===== config.mk =====
export PLATFORM = asap7
export DESIGN_NAME = cache_evt_uart_reporter
export DESIGN_NICKNAME = d
export VERILOG_FILES = /design/src/rtl/cache_evt_uart_reporter.sv
export SDC_FILE = /design/constraint.sdc
export NUM_CORES = 1
export LEC_CHECK = 0
export BUFFER_PORTS_ARGS = -buffer_cell BUFx2_ASAP7_75t_R
export CORE_AREA = 1 1 26.5 24.2
export CORNER = BC
export DETAILED_ROUTE_END_ITERATION = 8
export DIE_AREA = 0 0 27.5 25.2
export PLACE_DENSITY_LB_ADDON = 0.3
export SYNTH_ARGS = -nofsm -noshare
export SYNTH_HDL_FRONTEND = slang
export SYNTH_SLANG_ARGS = --single-unit
export TNS_END_PERCENT = 20

===== constraint.sdc =====
# times in ps, capacitances in fF
create_clock -name clk -period 930 [get_ports clk]
set_input_delay 139.5 -clock clk [delete_from_list [all_inputs] [get_ports clk]]
set_output_delay 139.5 -clock clk [all_outputs]
set_load 1 [all_outputs]

===== src/rtl/cache_evt_uart_reporter.sv =====
// Cache-event counter bank: NUM_EVT saturating counters, frozen and dumped as an
// 8N1 UART frame (0xA5, counters MSB-first, 0x5A) on a rising edge of cpu_done.
module cache_evt_uart_reporter #(
    parameter int NUM_EVT      = 8,
    parameter int CNT_W        = 32,
    parameter int CLKS_PER_BIT = 868,
    parameter int EDGE_MODE    = 0
) (
    input  logic               clk,
    input  logic               rstn,
    input  logic [NUM_EVT-1:0] evt_i,
    input  logic               cpu_done,
    output logic               tx_data,
    output logic               busy_o,
    output logic               done_o,
    output logic [1:0]         state_o
);
    localparam int BPC       = CNT_W / 8;
    localparam int NUM_BYTES = 2 + NUM_EVT * BPC;
    localparam int IDX_W     = $clog2(NUM_BYTES);
    localparam int BAUD_W    = $clog2(CLKS_PER_BIT);
    localparam int BIT_W     = $clog2(10);
    localparam int CH_W      = (NUM_EVT > 1) ? $clog2(NUM_EVT) : 1;
    localparam int SUB_W     = (BPC > 1) ? $clog2(BPC) : 1;

    localparam logic [BAUD_W-1:0] BAUD_LAST = BAUD_W'(CLKS_PER_BIT - 1);
    localparam logic [BAUD_W-1:0] BAUD_PRE  = BAUD_W'(CLKS_PER_BIT - 2);
    localparam logic [IDX_W-1:0]  IDX_LAST  = IDX_W'(NUM_BYTES - 1);
    localparam logic [SUB_W-1:0]  SUB_LAST  = SUB_W'(BPC - 1);
    localparam logic [BIT_W-1:0]  BIT_DATA7 = BIT_W'(8);
    localparam logic [BIT_W-1:0]  BIT_STOP  = BIT_W'(9);
    localparam logic [CNT_W-1:0]  CNT_MAX   = '1;

    typedef enum logic [1:0] {
        ST_COUNT = 2'd0,
        ST_LOAD  = 2'd1,
        ST_SEND  = 2'd2,
        ST_DONE  = 2'd3
    } state_t;

    state_t             state_q, state_d;
    logic               cpu_done_q, cpu_done_prev_q;
    logic [NUM_EVT-1:0] evt_q;
    logic [CNT_W-1:0]   cnt_q [NUM_EVT];
    logic [7:0]         byte_q, byte_d;
    logic [BAUD_W-1:0]  baud_q, baud_d;
    logic [BIT_W-1:0]   bit_q, bit_d;
    logic [IDX_W-1:0]   idx_q, idx_d;
    logic [CH_W-1:0]    ch_q, ch_d;
    logic [SUB_W-1:0]   sub_q, sub_d;
    logic               tx_q, tx_d;
    logic               done_q, done_d;
    logic               clear_cnt;
    logic [NUM_EVT-1:0] inc;
    logic [7:0]         cnt_byte;
    logic [7:0]         load_byte;
    logic               dump_req;

    assign dump_req = cpu_done_q & ~cpu_done_prev_q;
    assign inc      = (EDGE_MODE != 0) ? (evt_i & ~evt_q) : evt_i;

    // ch_q/sub_q walk the frozen bank one byte at a time, most-significant byte first.
    always_comb begin
        cnt_byte = 8'h00;
        for (int i = 0; i < NUM_EVT; i++) begin
            for (int s = 0; s < BPC; s++) begin
                if (ch_q == CH_W'(i) && sub_q == SUB_W'(s)) begin
                    cnt_byte = cnt_q[i][(BPC-1-s)*8 +: 8];
                end
            end
        end
    end

    always_comb begin
        load_byte = cnt_byte;
        if (idx_q == '0) begin
            load_byte = 8'hA5;
        end else if (idx_q == IDX_LAST) begin
            load_byte = 8'h5A;
        end
    end

    always_comb begin
        state_d   = state_q;
        byte_d    = byte_q;
        baud_d    = baud_q;
        bit_d     = bit_q;
        idx_d     = idx_q;
        ch_d      = ch_q;
        sub_d     = sub_q;
        tx_d      = tx_q;
        done_d    = 1'b0;
        clear_cnt = 1'b0;
        case (state_q)
            ST_COUNT: begin
                tx_d = 1'b1;
                if (dump_req) begin
                    state_d = ST_LOAD;
                    idx_d   = '0;
                    ch_d    = '0;
                    sub_d   = '0;
                end
            end
            ST_LOAD: begin
                byte_d  = load_byte;
                tx_d    = 1'b0;
                baud_d  = '0;
                bit_d   = '0;
                state_d = ST_SEND;
            end
            ST_SEND: begin
                // LOAD takes the last cycle of a non-final stop bit, so leave one cycle early.
                if (bit_q == BIT_STOP && baud_q == BAUD_PRE && idx_q != IDX_LAST) begin
                    state_d = ST_LOAD;
                    idx_d   = idx_q + 1'b1;
                    if (idx_q != '0) begin
                        if (sub_q == SUB_LAST) begin
                            sub_d = '0;
                            ch_d  = ch_q + 1'b1;
                        end else begin
                            sub_d = sub_q + 1'b1;
                        end
                    end
                end else if (baud_q == BAUD_LAST) begin
                    baud_d = '0;
                    if (bit_q == BIT_STOP) begin
                        state_d = ST_DONE;
                        done_d  = 1'b1;
                        tx_d    = 1'b1;
                    end else begin
                        bit_d = bit_q + 1'b1;
                        tx_d  = (bit_q == BIT_DATA7) ? 1'b1 : byte_q[bit_q[2:0]];
                    end
                end else begin
                    baud_d = baud_q + 1'b1;
                end
            end
            ST_DONE: begin
                tx_d = 1'b1;
                if (!cpu_done) begin
                    state_d   = ST_COUNT;
                    clear_cnt = 1'b1;
                end
            end
            default: begin
                state_d = ST_COUNT;
                tx_d    = 1'b1;
            end
        endcase
    end

    always_ff @(posedge clk or negedge rstn) begin
        if (!rstn) begin
            state_q         <= ST_COUNT;
            cpu_done_q      <= 1'b0;
            cpu_done_prev_q <= 1'b0;
            evt_q           <= '0;
            byte_q          <= 8'h00;
            baud_q          <= '0;
            bit_q           <= '0;
            idx_q           <= '0;
            ch_q            <= '0;
            sub_q           <= '0;
            tx_q            <= 1'b1;
            done_q          <= 1'b0;
        end else begin
            state_q         <= state_d;
            cpu_done_q      <= cpu_done;
            cpu_done_prev_q <= cpu_done_q;
            evt_q           <= evt_i;
            byte_q          <= byte_d;
            baud_q          <= baud_d;
            bit_q           <= bit_d;
            idx_q           <= idx_d;
            ch_q            <= ch_d;
            sub_q           <= sub_d;
            tx_q            <= tx_d;
            done_q          <= done_d;
        end
    end

    always_ff @(posedge clk or negedge rstn) begin
        if (!rstn) begin
            for (int i = 0; i < NUM_EVT; i++) begin
                cnt_q[i] <= '0;
            end
        end else if (clear_cnt) begin
            for (int i = 0; i < NUM_EVT; i++) begin
                cnt_q[i] <= '0;
            end
        end else if (state_q == ST_COUNT) begin
            for (int i = 0; i < NUM_EVT; i++) begin
                if (inc[i] && cnt_q[i] != CNT_MAX) begin
                    cnt_q[i] <= cnt_q[i] + 1'b1;
                end
            end
        end
    end

    assign tx_data = tx_q;
    assign busy_o  = (state_q == ST_LOAD) || (state_q == ST_SEND);
    assign done_o  = done_q;
    assign state_o = state_q;

endmodule

# Yosys cells after proc, flatten, opt, wreduce, memory -nomap -nowiden
# Cells that the tools add are included.
[word_totals]
wordCells = 230
output_inout_bits = 5
input_bits = 11
ff_bits = 295
[classes]
n_mux = 83
n_reduce_logical = 75
eq_ne = 37
n_lt_le_gt_ge = 1
addsub = 13
bitwise_logic = 2
[op_table]
columns = ["cell", "count"]
rows = [
  ["256-bit two-way mux", 2],
  ["8-bit two-way mux", 34],
  ["32-bit by 1-bit adder with 32-bit output (second input constant)", 8],
  ["32-bit two-way mux", 8],
  ["32-bit inequality test (second input constant)", 8],
  ["1-bit logical AND", 42],
  ["2-bit nonzero test", 11],
  ["10-bit == test (second input constant)", 2],
  ["10-bit two-way mux", 2],
  ["10-bit one-hot mux with 2 select lines", 1],
  ["2-bit AND reduction", 10],
  ["2-bit two-way mux", 9],
  ["2-bit inequality test (second input constant)", 8],
  ["3-bit == test (second input constant)", 4],
  ["3-bit two-way mux", 4],
  ["4-bit two-way mux", 3],
  ["6-bit two-way mux", 2],
  ["6-bit one-hot mux with 2 select lines", 1],
  ["4-bit AND reduction", 3],
  ["1-bit two-way mux", 11],
  ["10-bit by 1-bit adder with 10-bit output (second input constant)", 1],
  ["2-bit == test (second input constant)", 4],
  ["4-bit == test (second input constant)", 2],
  ["2-bit one-hot mux with 4 select lines", 1],
  ["other kinds (26)", 30],
]

# Longest topological paths before layout
[logic_depth]
ltp_word = 36
ltp_mapped = 12
mapped_depth_nobuf = 9

# Worst setup path before layout
# OpenSTA, ideal clock, no wires.
[synth_path]
path_type = "input to register"
from = "in evt_i[1]"
to = "reg cnt_q[222] in the netlist's numbering"
t_arrival_ps = 385.5
required_time_ps = 915.5
path_buffers = 0
stages = 9
setup_time_ps = 14.6
path_slack_ps = 530.0
cell_sequence = "NAND3x1 OR5x1 AO21x2 OR5x1 OR2x2 OR4x2 OR5x1 XOR2x2 AND2x4"
[synth_between]
elab_chain_len = 3
[synth_rtl]
columns = ["item", "line", "text"]
rows = [
  ["start: declaration", "11", "input logic [NUM_EVT-1:0] evt_i,"],
  ["1-bit logical AND", "193", "if (inc[i] && cnt_q[i] != CNT_MAX) begin"],
  ["2-bit nonzero test (no source line)", "n/a", ""],
  ["2-bit AND reduction (no source line)", "n/a", ""],
  ["end signal: indexed assignment", "194", "cnt_q[i] <= cnt_q[i] + 1'b1;"],
  ["end: declaration", "44", "logic [CNT_W-1:0] cnt_q [NUM_EVT];"],
]
# Every way passes these cells.
# A chain may end at the register's enable or synchronous reset.

# Final worst setup path
[layout_path]
from = "reg sub_q[0]"
to = "reg byte_q[5]"
[layout_between]
elab_chain_len = 36
elab_cells_between_ends = 70
cone_classes = "3 x eq/ne; 34 x mux; 33 x reduce/logical"
[layout_rtl]
columns = ["item", "line", "text"]
rows = [
  ["start: declaration", "50", "logic [SUB_W-1:0] sub_q, sub_d;"],
  ["start signal: assignment", "176", "sub_q <= sub_d;"],
  ["2-bit zero test", "67", "if (ch_q == CH_W'(i) && sub_q == SUB_W'(s)) begin"],
  ["1-bit logical AND", "67", ""],
  ["8-bit two-way mux (31 in series)", "67", ""],
  ["8-bit two-way mux (*)", "67", ""],
  ["8-bit two-way mux (*)", "78", "end else if (idx_q == IDX_LAST) begin"],
  ["8-bit two-way mux (*)", "76", "if (idx_q == '0) begin"],
  ["end signal: assignment", "171", "byte_q <= byte_d;"],
  ["end: declaration", "45", "logic [7:0] byte_q, byte_d;"],
]
# Every way passes the cells marked *; elsewhere a longest branch is shown, timed or not.

==> summary.md <==
| Metric | Value |
|---|---|
| Max FO, Critical Path | 39 |
| Hold Crit Class | register to register |
| Max cap viols | 0 |
| FFs w/ async S/R, synth | 100% |
| DRC errors left | 0 |
| F_max | 2.13 GHz |
| WP buf/inv | 1 |
| Max incr delay on CP | 124 ps |
| I/O Pins | 16 |
| Placer Congestion | 0.619 |
| Mapped Cells | 1,732 |
| Die X | 27.5 um |
| Sequential cell area fraction in the yosys report | 43.8% |
| Vias in the first global route | 16,000 |
| PD cells | 3060 nW/um^2 |
| Post-cts hold buffer count | 0 |
| Nets@finish | 2,010 |
| H-tree Lvls | 1 |
| Area Growth Syn to Fin | 9.01% |
| Max VDD drop | 1.46 mV |
| CP Capture Type | register |
| Post-synth top area share | 43.8% |
| Final setup fails | 0 |
| Drt total wl | 6080 um |
| Skew final | 9.48 ps |
| Fin area | 278 um^2 |
| Final max-slew violation count | 54 |
| Vias per cell | 8.53 |
| # resized after CTS | 0 |
| Syn_area_per_cell | 0.147 um^2 |
| Count of distinct cell types in the synthesized netlist | 42 |
| Place WS | 484 ps |
| Most used DFF post-synth | DFFASRHQNx1 |
| First-pass GRT wire length | 9190 um |
| Final WS setup | 460 ps |
| Post-Synthesis Cell Area | 255 um^2 |
| CTS sink cnt | 295 |
| DR pass1 iterations | 4 |
| Initial drt markers | 644 |
| Hold slack | 32.8 ps |
| M3 WL | 2830 um |
| Failing checks | max-slew violations |
| Core region area | 584 um^2 |
| Unrepaired setup endpoints after global routing | false |
| Clock root buffer | BUFx8 |
| Power, Total | 0.850 mW |
| Routed WL per cell | 2.74 um |
| Status | complete, but fails checks |
| CP Class | register to register |
| Largest net degree at the start of global routing | 128 |
| Post-route clock period utilization | 50.6% |
| Synth top cells by count | DFFASRHQNx1 (295), AND3x1 (189), OR3x1 (144), NAND2x1 (130), AND2x2 (108) |
| Clk pin slew, worst setup/hold paths | 15 ps |
| Non-filler cells, final | 2,222 |
| Routed Antenna Nets | 0 |
| Fillers | 2,968 |
| Most common cell in the netlist | DFFASRHQNx1 |
| CP top delay family | flip-flops |
| Fin util | 47.6% |
| Post-CTS Setup Inserts | 0 |
| Num CTS Buffers | 17 |
| CP startpoint kind | register |
| Max_slew headroom | -23.0% |
| GRT overflow | 0 |
| Cell taking the most area after synthesis | DFFASRHQNx1 |
| CTS tree | done |
| Area occupied by registers | 112 um^2 |
| Total Neg Setup Slack | 0 ps |
| Die ar. | 693 um^2 |
| Yosys warning count | 1 |
| Final min period | 470 ps |
| Worst-Margin Slew | 394 ps |
| Worst path cell trace | INVx1, OR5x1, OA22x2, AND5x1, AO32x1, OA211x2, OA222x2, OR4x1, AOI22x1 |
| Hold Vio Cnt, Final | 0 |
| M4 routed WL | 721 um |
| Pleak | 155 nW |
| GRT Total Usage | 10.2% |
| Dpl hpwl | 4420 um |
| Most area-consuming cells after synthesis | DFFASRHQNx1 (44%), AND3x1 (6.5%), OR3x1 (4.9%) |
| Footprint of the multi-input gates | 135 um^2 |
| Cell Area, Placed | 271 um^2 |
| Arr. time, crit path | 521 ps |
| Fraction of layout instances using a drive strength above 1 | 24.8% |
| Slowest-stage cell, CP | DFFASRHQNx1 |
| Inst Count DP | 2,192 |
| Antenna Cells | 0 |
| Register bit total from synthesis | 295 |
| Port bufs | 15 |
| Initial Util | 43.7% |
| Vias | 19,000 |
| Clock Tree Buf Depth | 3 |
| Insertion delay to the later sink of the worst-skew pair | 71 ps |
| Row count | 85 |
| Die H | 25.2 um |
| Worst Path Required | 980 ps |
| Wire length on M2 | 2420 um |
[sequential cells by signal (all words and copies together), names as in the netlist]
register,cells
state_o,2
cpu_done_prev_q,1
byte_q,8
cnt_q,256
ch_q,3
baud_q,10
sub_q,2
done_o,1
cpu_done_q,1
idx_q,6
tx_data,1
bit_q,4
[final cells by class]
type | instances | area share, %
multi-input combinational | 1296 | 48.6
sequential | 295 | 40.2
tie | 295 | 4.64
clock buffer | 24 | 2.23
tap | 213 | 2.23
inverter | 73 | 1.15
timing repair buffer | 21 | 0.734
clock inverter | 5 | 0.178
[report_power, final]
group,internal [mW],switching [mW]
Clock,0.190,0.173
Sequential,0.380,0.0342
Combinational,0.0362,0.0362
Total,0.606,0.244
[worst paths after layout]
kind / start / end / slack, ps / cells past startpoint
worst max-delay path: sub_q[0] / byte_q[5] / 460 / 9
worst min-delay path: cpu_done_q / cpu_done_prev_q / 33 / 1
worst max register to register: sub_q[0] / byte_q[5] / 460 / 9
worst min register to register: cpu_done_q / cpu_done_prev_q / 33 / 1
max in group asynchronous: rstn / cnt_q[174] / 624 / 2
min in group asynchronous: rstn / cnt_q[21] / 74 / 1
[per-layer routing]
metal | GRT usage [%] | up-vias
M7 | 0 | -
M6 | 0 | 0
M5 | 1.40 | 2
M4 | 1.93 | 88
M3 | 18.9 | 1439
M2 | 27.9 | 10900
M1 | - | 6560
[cell families (layout without fill, tap and decap cells)]
group                     count (synthesis)  count (layout)  synth area share [%]
buffers and inverters                   140             123                  3.17
and+or+nand+nor                         865             865                  31.3
other                                     1             295                0.0171
DFF                                     295             295                  43.8
AOI/OAI and AO/OA                       348             348                  16.5
xor gates and xnor gates                 83              83                  5.22
[placed cells by master (no fill, tap or decap), types with 3 or more instances in the layout]
cell | netlist | layout
AND2x2 | 108 | 108
AND3x1 | 189 | 189
AND4x1 | 19 | 19
AND5x1 | 4 | 4
AO21x1 | 64 | 64
AO221x1 | 9 | 9
AO222x2 | 3 | 3
AO22x1 | 5 | 5
AO32x1 | 10 | 10
AOI211x1 | 4 | 4
AOI21x1 | 17 | 17
AOI221x1 | 3 | 3
BUFx12 | 0 | 3
BUFx16f | 0 | 15
BUFx2 | 67 | 16
BUFx3 | 0 | 3
BUFx6f | 0 | 3
BUFx8 | 0 | 5
DFFASRHQNx1 | 295 | 295
INVx1 | 73 | 73
NAND2x1 | 130 | 130
NAND3x1 | 6 | 6
NOR2x1 | 38 | 38
NOR3x1 | 7 | 7
OA211x2 | 45 | 45
OA21x2 | 43 | 43
OA222x2 | 11 | 11
OA22x2 | 41 | 41
OA31x2 | 4 | 4
OA33x2 | 6 | 6
OAI21x1 | 75 | 75
OR2x2 | 91 | 91
OR3x1 | 144 | 143
OR3x4 | 4 | 5
OR4x1 | 68 | 68
OR5x1 | 53 | 53
TIEHIx1 | 1 | 295
XNOR2x2 | 18 | 18
XOR2x2 | 65 | 65
Note: power is estimated with default switching activity, not from simulation.
